### src/rtl/pipe_pkg.sv
// Shared widths, control-bit map and FSM/command types for pipeline stage registers.
package pipe_pkg;

  localparam int unsigned CTRL_W_DEF = 8;
  localparam int unsigned DATA_W_DEF = 64;

  // Bit positions inside the control field, shared by every stage that packs in_ctrl.
  localparam int unsigned CTRL_REGWRITE = 0;
  localparam int unsigned CTRL_MEMWRITE = 1;
  localparam int unsigned CTRL_MEMREAD  = 2;
  localparam int unsigned CTRL_BRANCH   = 3;
  localparam int unsigned CTRL_JUMP     = 4;
  localparam int unsigned CTRL_MEMTOREG = 5;
  localparam int unsigned CTRL_ALUSRC   = 6;
  localparam int unsigned CTRL_HALT     = 7;

  // Occupancy of the two-entry skid stage.
  typedef enum logic [1:0] {
    ST_EMPTY = 2'd0,
    ST_ONE   = 2'd1,
    ST_FULL  = 2'd2
  } skid_state_e;

  // Per-entry update command: kill beats load, load beats clear.
  typedef struct packed {
    logic load;
    logic clear;
    logic kill;
  } entry_cmd_t;

endpackage

### src/rtl/pipe_entry.sv
// One pipeline entry: valid + control + data. Control bits zero whenever the entry is invalid.
module pipe_entry
  import pipe_pkg::*;
#(
  parameter int unsigned CTRL_W = CTRL_W_DEF,
  parameter int unsigned DATA_W = DATA_W_DEF
) (
  input  logic              clk,
  input  logic              rst,
  input  entry_cmd_t        cmd,
  input  logic [CTRL_W-1:0] d_ctrl,
  input  logic [DATA_W-1:0] d_data,
  output logic              valid,
  output logic [CTRL_W-1:0] ctrl,
  output logic [DATA_W-1:0] data
);

  // Reset clears everything; kill/clear drop valid and ctrl but keep data.
  always_ff @(posedge clk) begin
    if (rst) begin
      valid <= 1'b0;
      ctrl  <= '0;
      data  <= '0;
    end else if (cmd.kill) begin
      valid <= 1'b0;
      ctrl  <= '0;
    end else if (cmd.load) begin
      valid <= 1'b1;
      ctrl  <= d_ctrl;
      data  <= d_data;
    end else if (cmd.clear) begin
      valid <= 1'b0;
      ctrl  <= '0;
    end
  end

endmodule

### src/rtl/pipe_stage_reg.sv
// Pipeline stage register with valid/ready handshake, flush and optional skid buffer.
module pipe_stage_reg
  import pipe_pkg::*;
#(
  parameter int unsigned CTRL_W = CTRL_W_DEF,
  parameter int unsigned DATA_W = DATA_W_DEF,
  parameter int unsigned SKID   = 1
) (
  input  logic              clk,
  input  logic              rst,
  input  logic              flush,
  input  logic              in_valid,
  output logic              in_ready,
  input  logic [CTRL_W-1:0] in_ctrl,
  input  logic [DATA_W-1:0] in_data,
  output logic              out_valid,
  input  logic              out_ready,
  output logic [CTRL_W-1:0] out_ctrl,
  output logic [DATA_W-1:0] out_data
);

  logic              in_xfer;
  logic              out_xfer;
  entry_cmd_t        main_cmd;
  logic [CTRL_W-1:0] main_d_ctrl;
  logic [DATA_W-1:0] main_d_data;

  assign in_xfer  = in_valid && in_ready;
  assign out_xfer = out_valid && out_ready;

  // The main entry always drives the downstream side directly from flops.
  pipe_entry #(.CTRL_W(CTRL_W), .DATA_W(DATA_W)) u_main (
    .clk    (clk),
    .rst    (rst),
    .cmd    (main_cmd),
    .d_ctrl (main_d_ctrl),
    .d_data (main_d_data),
    .valid  (out_valid),
    .ctrl   (out_ctrl),
    .data   (out_data)
  );

  if (SKID != 0) begin : g_skid
    skid_state_e       state;
    skid_state_e       state_next;
    entry_cmd_t        skid_cmd;
    logic              skid_valid;
    logic [CTRL_W-1:0] skid_ctrl;
    logic [DATA_W-1:0] skid_data;

    // Skid entry catches the payload accepted while downstream stalls.
    pipe_entry #(.CTRL_W(CTRL_W), .DATA_W(DATA_W)) u_skid (
      .clk    (clk),
      .rst    (rst),
      .cmd    (skid_cmd),
      .d_ctrl (in_ctrl),
      .d_data (in_data),
      .valid  (skid_valid),
      .ctrl   (skid_ctrl),
      .data   (skid_data)
    );

    // Ready depends only on a flop, so out_ready never reaches in_ready.
    assign in_ready = !skid_valid;

    // Occupancy state register.
    always_ff @(posedge clk) begin
      if (rst) state <= ST_EMPTY;
      else     state <= state_next;
    end

    // Next occupancy and per-entry commands.
    always_comb begin
      state_next  = state;
      main_cmd    = '0;
      skid_cmd    = '0;
      main_d_ctrl = in_ctrl;
      main_d_data = in_data;
      if (flush) begin
        main_cmd.kill = 1'b1;
        skid_cmd.kill = 1'b1;
        state_next    = ST_EMPTY;
      end else begin
        case (state)
          ST_EMPTY: begin
            if (in_xfer) begin
              main_cmd.load = 1'b1;
              state_next    = ST_ONE;
            end
          end
          ST_ONE: begin
            if (in_xfer && out_xfer) begin
              main_cmd.load = 1'b1;
            end else if (in_xfer) begin
              skid_cmd.load = 1'b1;
              state_next    = ST_FULL;
            end else if (out_xfer) begin
              main_cmd.clear = 1'b1;
              state_next     = ST_EMPTY;
            end
          end
          ST_FULL: begin
            if (out_xfer) begin
              main_cmd.load  = 1'b1;
              main_d_ctrl    = skid_ctrl;
              main_d_data    = skid_data;
              skid_cmd.clear = 1'b1;
              state_next     = ST_ONE;
            end
          end
          default: state_next = ST_EMPTY;
        endcase
      end
    end
  end else begin : g_single
    // Single entry: free when empty or draining this cycle.
    assign in_ready = out_ready || !out_valid;

    // Load on input, clear on a drain with no refill.
    always_comb begin
      main_cmd    = '0;
      main_d_ctrl = in_ctrl;
      main_d_data = in_data;
      if (flush)         main_cmd.kill  = 1'b1;
      else if (in_xfer)  main_cmd.load  = 1'b1;
      else if (out_xfer) main_cmd.clear = 1'b1;
    end
  end

endmodule

### config.mk
export PLATFORM = ihp-sg13g2
export DESIGN_NAME = pipe_stage_reg
export DESIGN_NICKNAME = d
export VERILOG_FILES = /design/src/rtl/pipe_pkg.sv /design/src/rtl/pipe_entry.sv /design/src/rtl/pipe_stage_reg.sv
export SDC_FILE = /design/constraint.sdc
export NUM_CORES = 1
export LEC_CHECK = 0
export BUFFER_PORTS_ARGS = -buffer_cell sg13g2_buf_1
export CORE_AREA = 30 30 240 264
export CTS_BUF_LIST = sg13g2_buf_8
export CTS_CLUSTER_DIAMETER = 80
export CTS_CLUSTER_SIZE = 7
export DETAILED_ROUTE_END_ITERATION = 10
export DIE_AREA = 0 0 270 294
export MAX_ROUTING_LAYER = Metal4
export PLACE_DENSITY_LB_ADDON = 0.3
export SLEW_MARGIN = 5
export SYNTH_ARGS = -nofsm -noshare
export SYNTH_HDL_FRONTEND = slang
export SYNTH_SLANG_ARGS = --single-unit
### constraint.sdc
create_clock -name clk -period 1.7 [get_ports clk]
set_clock_uncertainty 0.05 [all_clocks]
set_input_delay 0.17 -clock clk [delete_from_list [all_inputs] [get_ports clk]]
set_output_delay 0.17 -clock clk [all_outputs]
set_load 0.005 [all_outputs]
==> report_table.html, run 1 <==
<table>
<tr><th>Metric</th><th>Value</th></tr>
<tr><th colspan="2">Outcome</th></tr>
<tr><td>Outcome</td><td>finished, violations left</td></tr>
<tr><td>Violated checks</td><td>fanout limit</td></tr>
<tr><th colspan="2">Global route</th></tr>
<tr><td>Wire length of the first global-routing pass</td><td>46,700 µm</td></tr>
<tr><td>Aggregate global-route resource usage</td><td>7.24%</td></tr>
<tr><td>Initial antenna violation count</td><td>0</td></tr>
<tr><td>Overall overflow remaining after global route</td><td>0</td></tr>
<tr><td>Via count of the first global-routing pass</td><td>6,588</td></tr>
<tr><td>Maximum number of pins on one net before global-route repair</td><td>17</td></tr>
<tr><th colspan="2">Routing</th></tr>
<tr><td>Number of nets still failing antenna checks after routing</td><td>0</td></tr>
<tr><td>First-iteration detailed-routing DRC count</td><td>144</td></tr>
<tr><td>Wire length reported by the detailed router</td><td>30,900 µm</td></tr>
<tr><td>Number of design rule violations left after detail routing</td><td>0</td></tr>
<tr><td>Routed vias</td><td>5,916</td></tr>
<tr><td>First-pass detailed-route iteration total</td><td>4</td></tr>
<tr><td>Wire per inst</td><td>25.6 µm</td></tr>
<tr><td>Per-cell via count in the routed design</td><td>4.90</td></tr>
<tr><th colspan="2">Power and ir drop</th></tr>
<tr><td>Leakage Power</td><td>1.96 µW</td></tr>
<tr><td>Worst VDD drop</td><td>0.00982 V</td></tr>
<tr><td>Power Density</td><td>477 mW/mm²</td></tr>
<tr><td>Total design power</td><td>8790 µW</td></tr>
<tr><th colspan="2">Cells and area</th></tr>
<tr><td>Final instance area</td><td>0.0184 mm²</td></tr>
<tr><td>Final non-filler cell total</td><td>1,208</td></tr>
<tr><td>Number of antenna cells inserted</td><td>0</td></tr>
<tr><td>P&amp;R area growth vs syn</td><td>28.1%</td></tr>
<tr><td>Final nets</td><td>1,275</td></tr>
<tr><td>Share of final-layout standard cells stronger than drive strength 1</td><td>22.4%</td></tr>
<tr><th colspan="2">Place</th></tr>
<tr><td>Number of port buffers</td><td>150</td></tr>
<tr><td>Cells after DPL</td><td>1,076</td></tr>
<tr><td>RD Place Congestion</td><td>0.642</td></tr>
<tr><td>DP Wirelength</td><td>24,100 µm</td></tr>
<tr><td>Dpl cell area</td><td>0.0161 mm²</td></tr>
<tr><th colspan="2">STA</th></tr>
<tr><td>Number of max-fanout violations in the final report</td><td>1</td></tr>
<tr><td>Setup repair after global routing missed its margin</td><td>no</td></tr>
<tr><td>Final setup vio count</td><td>0</td></tr>
<tr><td>Total negative slack for setup checks</td><td>0 ps</td></tr>
<tr><td>Final Cycle Share</td><td>86.3%</td></tr>
<tr><td>Max-slew violation count</td><td>0</td></tr>
<tr><td>Peak clock frequency supported by timing</td><td>0.681 GHz</td></tr>
<tr><td>Tightest slew margin relative to the limit</td><td>89.4%</td></tr>
<tr><td>Final critical-path required period</td><td>1470 ps</td></tr>
<tr><td>Worst hold slack across all endpoints</td><td>28.2 ps</td></tr>
<tr><td>Actual transition at the worst max-transition pin</td><td>265 ps</td></tr>
<tr><td>Number of hold violations in the final report</td><td>0</td></tr>
<tr><th colspan="2">Floorplan</th></tr>
<tr><td>Area inside the core boundary</td><td>0.0484 mm²</td></tr>
<tr><td>Number of I/O pins</td><td>151</td></tr>
<tr><td>Overall die area</td><td>0.0794 mm²</td></tr>
<tr><td>Vertical die dimension</td><td>294 µm</td></tr>
<tr><td>Initial Util</td><td>29.8%</td></tr>
<tr><td>Die span in x</td><td>270 µm</td></tr>
<tr><td>Cell row count</td><td>61</td></tr>
<tr><td>Tap cell count</td><td>0</td></tr>
<tr><th colspan="2">Setup path</th></tr>
<tr><td>Nature of the critical path startpoint</td><td>flop</td></tr>
<tr><td>Required time worst endpoint</td><td>1820 ps</td></tr>
<tr><td>Data arrival time of the critical path</td><td>1590 ps</td></tr>
<tr><td>Type of the setup path with the least slack</td><td>reg2reg</td></tr>
<tr><td>Endpoint kind of the worst setup timing path</td><td>flop</td></tr>
<tr><td>Highest fanout seen on the critical path</td><td>8</td></tr>
<tr><th colspan="2">Yosys</th></tr>
<tr><td>Synth Register Bits</td><td>148</td></tr>
<tr><td>Top cells by area, synth</td><td>sg13g2_dfrbpq_1, sg13g2_mux2_1, sg13g2_nand2_2</td></tr>
<tr><td>Post-synthesis instance total</td><td>747</td></tr>
<tr><td>Post-synthesis cell type count</td><td>27</td></tr>
<tr><td>Yosys warnings</td><td>1</td></tr>
<tr><td>Library cell with the highest instance count after synthesis</td><td>sg13g2_nand2_1</td></tr>
<tr><td>Ranking of synthesized cells by instance count</td><td>sg13g2_nand2_1, sg13g2_dfrbpq_1, sg13g2_nand2_2</td></tr>
<tr><td>Fraction of post-synthesis cell area in the top cell type by area</td><td>50.4%</td></tr>
<tr><td>Post-synth top flop</td><td>sg13g2_dfrbpq_1</td></tr>
<tr><td>Sequential fraction of the synthesis area</td><td>50.4%</td></tr>
<tr><td>Post-synthesis average cell area</td><td>19.3 µm²</td></tr>
<tr><td>Synthesized cell area</td><td>0.0144 mm²</td></tr>
<tr><td>Largest area contributor in the synthesized netlist</td><td>sg13g2_dfrbpq_1</td></tr>
<tr><th colspan="2">Clock network</th></tr>
<tr><td>Insertion delay of the later-clocked pin in the worst-skew pair</td><td>300 ps</td></tr>
<tr><td>Clock Tree Buf Depth</td><td>3</td></tr>
<tr><td>Total number of H-tree levels</td><td>5</td></tr>
<tr><td>Clock slew seen by the registers of the worst setup and hold paths</td><td>30 ps</td></tr>
<tr><td>Number of buffers added by the clock tree synthesis step</td><td>49</td></tr>
<tr><td>Sink Count</td><td>148</td></tr>
<tr><td>Clock root buffer master</td><td>sg13g2_buf_8</td></tr>
<tr><td>Post-cts sizing count</td><td>0</td></tr>
<tr><td>TritonCTS clock tree</td><td>done</td></tr>
<tr><th colspan="2">Min path</th></tr>
<tr><td>Kind of path behind the tightest hold check</td><td>in2reg</td></tr>
<tr><th colspan="2">Job</th></tr>
<tr><td>Max-capacitance violation count</td><td>0</td></tr>
</table>
## kinds of logic (layout without fill, tap and decap cells)
| group | count (synthesis) | in the layout | synth area share, % |
|---|---|---|---|
| AO/OA/AOI/OAI | 156 | 156 | 12.3 |
| buffers and inverters | 71 | 385 | 9.63 |
| AND/OR/NAND/NOR | 298 | 298 | 18.5 |
| flip-flops | 148 | 148 | 50.4 |
| multiplexers | 73 | 73 | 9.20 |
| other | 1 | 148 | 0.0504 |
## registers in the layout (all words and copies together) (netlist names)
name and flops:
g_skid.u_skid.data 64, u_main.data 64, g_skid.u_skid.ctrl 8, u_main.ctrl 8, g_skid.state 2, g_skid.u_skid.valid 1
u_main.valid 1
## report_power, final
group	internal (µW)	switching, µW
Combinational	280	316
Clock	2130	1180
Sequential	4850	37.5
Total	7250	1530
## final cells by class
cell class	count	area (µm²)
Clock buffer	49	1160
Timing Repair Buffer	314	3080
Fill cell	3098	29900
Tie cell	148	1070
Inverter	10	54.4
Sequential cell	148	7250
Multi-Input combinational cell	527	5750
Clock inverter	12	65.3
## cell usage in the layout (no fill, tap or decap), drive strengths merged
cell type	n
buf	292
nand2	275
dfrbpq	148
tiehi	148
a21oi	142
mux2	73
dlygate4sd3	71
inv	22
o21ai	11
nand3	8
nor2b	5
nand3b	2
nand2b	2
nor3	2
and2	1
nor2	1
a22oi	1
a21o	1
or2	1
or3	1
a221oi	1
## final timing paths
| path | startpoint | endpoint | slack, ps | cells after the start |
|---|---|---|---|---|
| max | g_skid.state[1] | u_main.data[54] | 230 | 7 |
| min | in_ctrl[1] | g_skid.u_skid.ctrl[1] | 30 | 3 |
| max reg2reg | g_skid.state[1] | u_main.data[54] | 230 | 7 |
| min reg2reg | u_main.data[27] | u_main.data[27] | 230 | 2 |
## worst max-delay path, stage by stage, from the launching register on
cell             delay, ps
sg13g2_dfrbpq_1        250
sg13g2_nor2b_2         180
sg13g2_nand3b_1        190
sg13g2_buf_4           160
sg13g2_buf_1           190
sg13g2_mux2_1          190
sg13g2_nand2_2          60
sg13g2_a21oi_2          70
## metrics by stage
stage | worst slack, ps | util, %
final | 232 | 38.1
after global routing | 74.1 | 38.1
after CTS | 200 | 38.1
after detailed placement | 200 | 33.2
after global placement | 228 | 33.2
after floorplan | 526 | -
## layer usage
layer   GRT usage [%]  up-vias  wire [µm]
Metal1              -     3354          -
Metal5              -        -          0
Metal4              0        0         81
Metal3           8.50       22      13700
Metal2           12.9     2540      17200
## timing repair
action / CTS / global route
endpoints found under the hold margin: 70 / 1
hold buffers: 70 / 1
setup buffers: 0 / 0
No activity file was read; power rests on OpenSTA's default activity.
==> run 2, diff against run 1 <==
--- a/config.mk
+++ b/config.mk
@@ -6,5 +6,5 @@
 export NUM_CORES = 1
 export LEC_CHECK = 0
-export BUFFER_PORTS_ARGS = -buffer_cell sg13g2_buf_1
+export BUFFER_PORTS_ARGS = -buffer_cell sg13g2_buf_2
 export CORE_AREA = 30 30 240 264
 export CTS_BUF_LIST = sg13g2_buf_8
==> constraint.sdc (replaced) <==
create_clock -name clk -period 1.7 [get_ports clk]
set_clock_uncertainty 0.05 [all_clocks]
set_input_delay 0.17 -clock clk [delete_from_list [all_inputs] [get_ports clk]]
set_output_delay 0.17 -clock clk [all_outputs]
set_load 0.05 [all_outputs]
==> report_table.html, run 2 (synthesized netlist as in run 1, its figures left out) <==
<table>
<tr><th>Metric</th><th>Value</th></tr>
<tr><th colspan="2">Outcome</th></tr>
<tr><td>Outcome</td><td>finished, violations left</td></tr>
<tr><td>Violated checks</td><td>fanout limit</td></tr>
<tr><th colspan="2">STA</th></tr>
<tr><td>Tightest slew margin relative to the limit</td><td>89.6%</td></tr>
<tr><td>Peak clock frequency supported by timing</td><td>0.673 GHz</td></tr>
<tr><td>Final Cycle Share</td><td>87.4%</td></tr>
<tr><td>Final setup vio count</td><td>0</td></tr>
<tr><td>Setup repair after global routing missed its margin</td><td>no</td></tr>
<tr><td>Total negative slack for setup checks</td><td>0 ps</td></tr>
<tr><td>Fin worst setup slack</td><td>214 ps</td></tr>
<tr><td>Max-slew violation count</td><td>0</td></tr>
<tr><td>Number of hold violations in the final report</td><td>0</td></tr>
<tr><td>Actual transition at the worst max-transition pin</td><td>260 ps</td></tr>
<tr><td>Number of max-fanout violations in the final report</td><td>1</td></tr>
<tr><td>Final critical-path required period</td><td>1490 ps</td></tr>
<tr><th colspan="2">Global route</th></tr>
<tr><td>Via count of the first global-routing pass</td><td>6,444</td></tr>
<tr><td>Maximum number of pins on one net before global-route repair</td><td>17</td></tr>
<tr><td>Aggregate global-route resource usage</td><td>7.17%</td></tr>
<tr><td>Initial antenna violation count</td><td>0</td></tr>
<tr><td>Overall overflow remaining after global route</td><td>0</td></tr>
<tr><td>Wire length of the first global-routing pass</td><td>46,400 µm</td></tr>
<tr><th colspan="2">Cells and area</th></tr>
<tr><td>P&amp;R area growth vs syn</td><td>29.8%</td></tr>
<tr><td>Share of final-layout standard cells stronger than drive strength 1</td><td>34.2%</td></tr>
<tr><td>Number of antenna cells inserted</td><td>0</td></tr>
<tr><td>Registers with the highest flip-flop counts</td><td>g_skid.u_skid.data (64), u_main.data (64)</td></tr>
<tr><td>Final instance area</td><td>0.0187 mm²</td></tr>
<tr><td>Leading cell types in the layout, fill and taps excluded</td><td>sg13g2_buf_2, sg13g2_nand2_1, sg13g2_dfrbpq_1, sg13g2_tiehi, sg13g2_nand2_2</td></tr>
<tr><td>Final nets</td><td>1,273</td></tr>
<tr><td>Leading cell type in the layout, fill and taps excluded</td><td>sg13g2_buf_2</td></tr>
<tr><th colspan="2">Routing</th></tr>
<tr><td>Wire length reported by the detailed router</td><td>30,500 µm</td></tr>
<tr><td>Routed length on Metal2</td><td>17,500 µm</td></tr>
<tr><td>Wire per inst</td><td>25.3 µm</td></tr>
<tr><td>Number of nets still failing antenna checks after routing</td><td>0</td></tr>
<tr><td>First-iteration detailed-routing DRC count</td><td>174</td></tr>
<tr><td>Per-cell via count in the routed design</td><td>4.92</td></tr>
<tr><td>Routed vias</td><td>5,936</td></tr>
<tr><td>Metal4 wire len</td><td>88 µm</td></tr>
<tr><td>DR WL Metal3</td><td>13,000 µm</td></tr>
<tr><td>First-pass detailed-route iteration total</td><td>4</td></tr>
<tr><td>Number of design rule violations left after detail routing</td><td>0</td></tr>
<tr><td>Top metal layer carrying routed signals</td><td>Metal4</td></tr>
<tr><th colspan="2">Setup path</th></tr>
<tr><td>Highest fanout seen on the critical path</td><td>8</td></tr>
<tr><td>Endpoint kind of the worst setup timing path</td><td>flop</td></tr>
<tr><td>Type of the setup path with the least slack</td><td>reg2reg</td></tr>
<tr><td>Slack of the worst reg-to-reg path</td><td>210 ps</td></tr>
<tr><td>Required time worst endpoint</td><td>1830 ps</td></tr>
<tr><td>Nature of the critical path startpoint</td><td>flop</td></tr>
<tr><td>Worst flop-to-flop path startpoint</td><td>g_skid.state[1]</td></tr>
<tr><td>Data arrival time of the critical path</td><td>1610 ps</td></tr>
<tr><td>First element of the critical path</td><td>g_skid.state[1]</td></tr>
<tr><th colspan="2">Min path</th></tr>
<tr><td>Beginning of the worst hold path</td><td>out_ready</td></tr>
<tr><td>Kind of path behind the tightest hold check</td><td>in2reg</td></tr>
<tr><th colspan="2">Floorplan</th></tr>
<tr><td>Overall die area</td><td>0.0794 mm²</td></tr>
<tr><td>Cell row count</td><td>61</td></tr>
<tr><td>Initial Util</td><td>29.8%</td></tr>
<tr><td>Vertical die dimension</td><td>294 µm</td></tr>
<tr><td>Tap cell count</td><td>0</td></tr>
<tr><td>Area inside the core boundary</td><td>0.0484 mm²</td></tr>
<tr><td>Die span in x</td><td>270 µm</td></tr>
<tr><td>Number of I/O pins</td><td>151</td></tr>
<tr><th colspan="2">Clock network</th></tr>
<tr><td>Total number of H-tree levels</td><td>5</td></tr>
<tr><td>Insertion delay of the later-clocked pin in the worst-skew pair</td><td>300 ps</td></tr>
<tr><td>Number of buffers added by the clock tree synthesis step</td><td>49</td></tr>
<tr><td>Clock Tree Buf Depth</td><td>3</td></tr>
<tr><td>TritonCTS clock tree</td><td>done</td></tr>
<tr><td>Post-cts sizing count</td><td>0</td></tr>
<tr><td>Clock slew seen by the registers of the worst setup and hold paths</td><td>30 ps</td></tr>
<tr><td>Sink Count</td><td>148</td></tr>
<tr><td>Clock root buffer master</td><td>sg13g2_buf_8</td></tr>
<tr><th colspan="2">Job</th></tr>
<tr><td>Max-capacitance violation count</td><td>0</td></tr>
<tr><th colspan="2">Power and ir drop</th></tr>
<tr><td>Worst VDD drop</td><td>0.00598 V</td></tr>
<tr><td>Power Density</td><td>478 mW/mm²</td></tr>
<tr><td>Leakage Power</td><td>1.96 µW</td></tr>
<tr><th colspan="2">Place</th></tr>
<tr><td>Placement Setup Slack</td><td>192 ps</td></tr>
<tr><td>RD Place Congestion</td><td>0.640</td></tr>
<tr><td>Dpl cell area</td><td>0.0163 mm²</td></tr>
<tr><td>Number of port buffers</td><td>150</td></tr>
<tr><td>DP Wirelength</td><td>23,900 µm</td></tr>
</table>
## run 2: changes by cell type in the layout (fill, tap and decap cells not counted), sizes merged
cell and delta:
buf -3, dlygate4sd3 +1
## run 2: routing by layer
| layer | track usage (%) | up-vias |
|---|---|---|
| Metal1 | - | 3359 |
| Metal2 | 13.2 | 2551 |
| Metal3 | 8.10 | 26 |
| Metal4 | 0 | 0 |
| Metal5 | - | - |
## run 2: path summary, 6_finish.rpt
path	end	cells after the start
worst max-delay path	u_main.data[32]	7
worst min-delay path	u_main.valid	4
worst max register to register	u_main.data[32]	7
worst min register to register	u_main.data[9]	2
## run 2: worst max-delay path, cell delays in order, from the launching register on
cell and delay, ps:
sg13g2_dfrbpq_1 240, sg13g2_nor2b_2 180, sg13g2_nand3b_1 160, sg13g2_buf_2 190, sg13g2_buf_1 220, sg13g2_mux2_1 190
sg13g2_nand2_2 60, sg13g2_a21oi_2 70
## run 2: what timing repair did
action                                  4_1_cts  5_1_grt
setup buffers                                 0        0
hold endpoints to repair                     72        0
hold buffers                                 72        0
endpoints found under the setup margin        0        0
## run 2: power by group
part / internal [µW] / switching (µW)
registers: 4850 / 39.0
logic: 314 / 445
clock network: 2130 / 1160
total: 7290 / 1640
## run 2: cell type report
class / instances / area, µm²
timing repair buffer: 312 / 3330
sequential: 148 / 7250
clock buffer: 49 / 1160
clock inverter: 12 / 65.3
multi-input combinational: 527 / 5750
inverter: 10 / 54.4
fill: 3064 / 29700
tie: 148 / 1070
## run 2: stage by stage
stage,utilization (%),hold slack (ps),total power [µW],std cells
detailed placement,33.7,231,5590,1073
global placement,33.7,230,5590,1073
CTS,38.6,105,9040,1206
floorplan,-,226,5430,894
finish,38.6,134,8930,1206
global route,38.6,99.6,9270,1206
==> run 3, diff against run 2 <==
- CAP_MARGIN: unset -> 20
- PLACE_DENSITY_LB_ADDON: 0.3 -> unset
==> report_table.html, run 3 (synthesized netlist as in run 1, its figures left out) <==
<table>
<tr><th>Metric</th><th>Value</th></tr>
<tr><th colspan="2">Routing</th></tr>
<tr><td>Per-cell via count in the routed design</td><td>5.02</td></tr>
<tr><td>First-iteration detailed-routing DRC count</td><td>211</td></tr>
<tr><td>Routed vias</td><td>6,033</td></tr>
<tr><td>Wire per inst</td><td>25.4 µm</td></tr>
<tr><td>Number of design rule violations left after detail routing</td><td>0</td></tr>
<tr><td>Wire length reported by the detailed router</td><td>30,500 µm</td></tr>
<tr><td>Number of nets still failing antenna checks after routing</td><td>0</td></tr>
<tr><td>First-pass detailed-route iteration total</td><td>4</td></tr>
<tr><th colspan="2">Global route</th></tr>
<tr><td>Wire length of the first global-routing pass</td><td>46,600 µm</td></tr>
<tr><td>Aggregate global-route resource usage</td><td>7.12%</td></tr>
<tr><td>Overall overflow remaining after global route</td><td>0</td></tr>
<tr><td>Maximum number of pins on one net before global-route repair</td><td>17</td></tr>
<tr><td>Initial antenna violation count</td><td>0</td></tr>
<tr><td>Via count of the first global-routing pass</td><td>6,629</td></tr>
<tr><th colspan="2">Cells and area</th></tr>
<tr><td>P&amp;R area growth vs syn</td><td>29.6%</td></tr>
<tr><td>Number of antenna cells inserted</td><td>0</td></tr>
<tr><td>Leading cell type in the layout, fill and taps excluded</td><td>sg13g2_buf_2</td></tr>
<tr><td>Share of final-layout standard cells stronger than drive strength 1</td><td>34.4%</td></tr>
<tr><td>Final nets</td><td>1,269</td></tr>
<tr><td>Leading cell types in the layout, fill and taps excluded</td><td>sg13g2_buf_2, sg13g2_nand2_1, sg13g2_dfrbpq_1, sg13g2_tiehi, sg13g2_nand2_2</td></tr>
<tr><td>Registers with the highest flip-flop counts</td><td>g_skid.u_skid.data (64), u_main.data (64)</td></tr>
<tr><th colspan="2">STA</th></tr>
<tr><td>Actual transition at the worst max-transition pin</td><td>253 ps</td></tr>
<tr><td>Peak clock frequency supported by timing</td><td>0.684 GHz</td></tr>
<tr><td>Final Cycle Share</td><td>86.0%</td></tr>
<tr><td>Final setup vio count</td><td>0</td></tr>
<tr><td>Tightest slew margin relative to the limit</td><td>89.9%</td></tr>
<tr><td>Max-slew violation count</td><td>0</td></tr>
<tr><td>Final critical-path required period</td><td>1460 ps</td></tr>
<tr><td>Setup repair after global routing missed its margin</td><td>no</td></tr>
<tr><td>Number of max-fanout violations in the final report</td><td>1</td></tr>
<tr><td>Total negative slack for setup checks</td><td>0 ps</td></tr>
<tr><td>Number of hold violations in the final report</td><td>0</td></tr>
<tr><th colspan="2">Setup path</th></tr>
<tr><td>Largest stage delay on the critical path</td><td>250 ps</td></tr>
<tr><td>Data arrival time of the critical path</td><td>1580 ps</td></tr>
<tr><td>Type of the setup path with the least slack</td><td>reg2reg</td></tr>
<tr><td>Slack of the worst reg-to-reg path</td><td>240 ps</td></tr>
<tr><td>Nature of the critical path startpoint</td><td>flop</td></tr>
<tr><td>Endpoint kind of the worst setup timing path</td><td>flop</td></tr>
<tr><td>Highest fanout seen on the critical path</td><td>8</td></tr>
<tr><td>Required time worst endpoint</td><td>1820 ps</td></tr>
<tr><td>Cell-by-cell trace of the critical path</td><td>nor2b_2, nand3b_1, buf_2, buf_1, mux2_1, nand2_2, a21oi_2</td></tr>
<tr><td>Worst-path cell with the longest stage delay</td><td>sg13g2_dfrbpq_1</td></tr>
<tr><th colspan="2">Floorplan</th></tr>
<tr><td>Cell row count</td><td>61</td></tr>
<tr><td>Vertical die dimension</td><td>294 µm</td></tr>
<tr><td>Tap cell count</td><td>0</td></tr>
<tr><td>Initial Util</td><td>29.8%</td></tr>
<tr><td>Area inside the core boundary</td><td>0.0484 mm²</td></tr>
<tr><td>Number of I/O pins</td><td>151</td></tr>
<tr><td>Overall die area</td><td>0.0794 mm²</td></tr>
<tr><td>Die span in x</td><td>270 µm</td></tr>
<tr><th colspan="2">Place</th></tr>
<tr><td>RD Place Congestion</td><td>0.636</td></tr>
<tr><td>Number of port buffers</td><td>150</td></tr>
<tr><td>DP Wirelength</td><td>23,800 µm</td></tr>
<tr><th colspan="2">Outcome</th></tr>
<tr><td>Outcome</td><td>finished, violations left</td></tr>
<tr><td>Violated checks</td><td>fanout limit</td></tr>
<tr><th colspan="2">Clock network</th></tr>
<tr><td>Clock Tree Buf Depth</td><td>3</td></tr>
<tr><td>Post-cts sizing count</td><td>0</td></tr>
<tr><td>Number of buffers added by the clock tree synthesis step</td><td>49</td></tr>
<tr><td>TritonCTS clock tree</td><td>done</td></tr>
<tr><td>Clock root buffer master</td><td>sg13g2_buf_8</td></tr>
<tr><td>Insertion delay of the later-clocked pin in the worst-skew pair</td><td>300 ps</td></tr>
<tr><td>Sink Count</td><td>148</td></tr>
<tr><td>CTS hold repair buffers</td><td>69</td></tr>
<tr><td>Post CTS Setup Buffer Count</td><td>0</td></tr>
<tr><td>Clock slew seen by the registers of the worst setup and hold paths</td><td>30 ps</td></tr>
<tr><td>Total number of H-tree levels</td><td>5</td></tr>
<tr><th colspan="2">Job</th></tr>
<tr><td>Max-capacitance violation count</td><td>0</td></tr>
<tr><th colspan="2">Power and ir drop</th></tr>
<tr><td>Worst VDD drop</td><td>0.0113 V</td></tr>
<tr><td>Power Density</td><td>478 mW/mm²</td></tr>
<tr><td>Total design power</td><td>8920 µW</td></tr>
<tr><td>Leakage Power</td><td>1.96 µW</td></tr>
<tr><th colspan="2">Min path</th></tr>
<tr><td>Kind of path behind the tightest hold check</td><td>in2reg</td></tr>
</table>
## run 3: routing by layer
layer | routed length [µm] | share of wire, % | track usage (%) | vias to the layer above
Metal1 | - | - | - | 3327
Metal2 | 17400 | 57 | 13.1 | 2646
Metal4 | 346 | 1.1 | 0 | 0
Metal3 | 12800 | 42 | 8.01 | 60
Metal5 | 0 | 0 | - | -
## run 3: area by class of cell
type	count	area, µm²
fill	3070	29700
clock buffer	49	1160
tie	148	1070
timing repair buffer	308	3300
multi-input combinational	527	5750
inverter	10	54.4
sequential	148	7250
clock inverter	12	65.3
## run 3: through the flow
| stage | setup slack, ps | cells | hold slack, ps | utilization [%] | instance area [µm²] |
|---|---|---|---|---|---|
| after global placement | 168 | 1070 | 230 | 33.6 | 16300 |
| after global routing | 56.4 | 1202 | 18.6 | 38.6 | 18700 |
| after floorplan | 361 | 894 | 226 | - | 15500 |
| after detailed placement | 162 | 1070 | 233 | 33.6 | 16300 |
| after CTS | 173 | 1200 | 0.649 | 38.5 | 18600 |
| final | 238 | 1202 | 35.7 | 38.6 | 18700 |
## run 3: path summary, 6_finish.rpt
| check | start | to | depth (start not counted) |
|---|---|---|---|
| setup / recovery | g_skid.state[1] | u_main.data[1] | 7 |
| hold reg to reg | u_main.data[23] | u_main.data[23] | 2 |
| hold / removal | in_data[29] | g_skid.u_skid.data[29] | 3 |
| setup reg to reg | g_skid.state[1] | u_main.data[1] | 7 |
## run 3: critical path: cells and delay by family (launching register included)
family	cells	cell delay, ps
multiplexers	1	180
AND/OR/NAND/NOR	3	400
buffers and inverters	2	380
AO/OA/AOI/OAI	1	80
flip-flops	1	250
## run 3: report_power, final
part	internal (µW)	switching, µW	total, µW
clock network	2130	1150	3280
registers	4850	40.3	4890
logic	314	443	757
total	7290	1630	8920
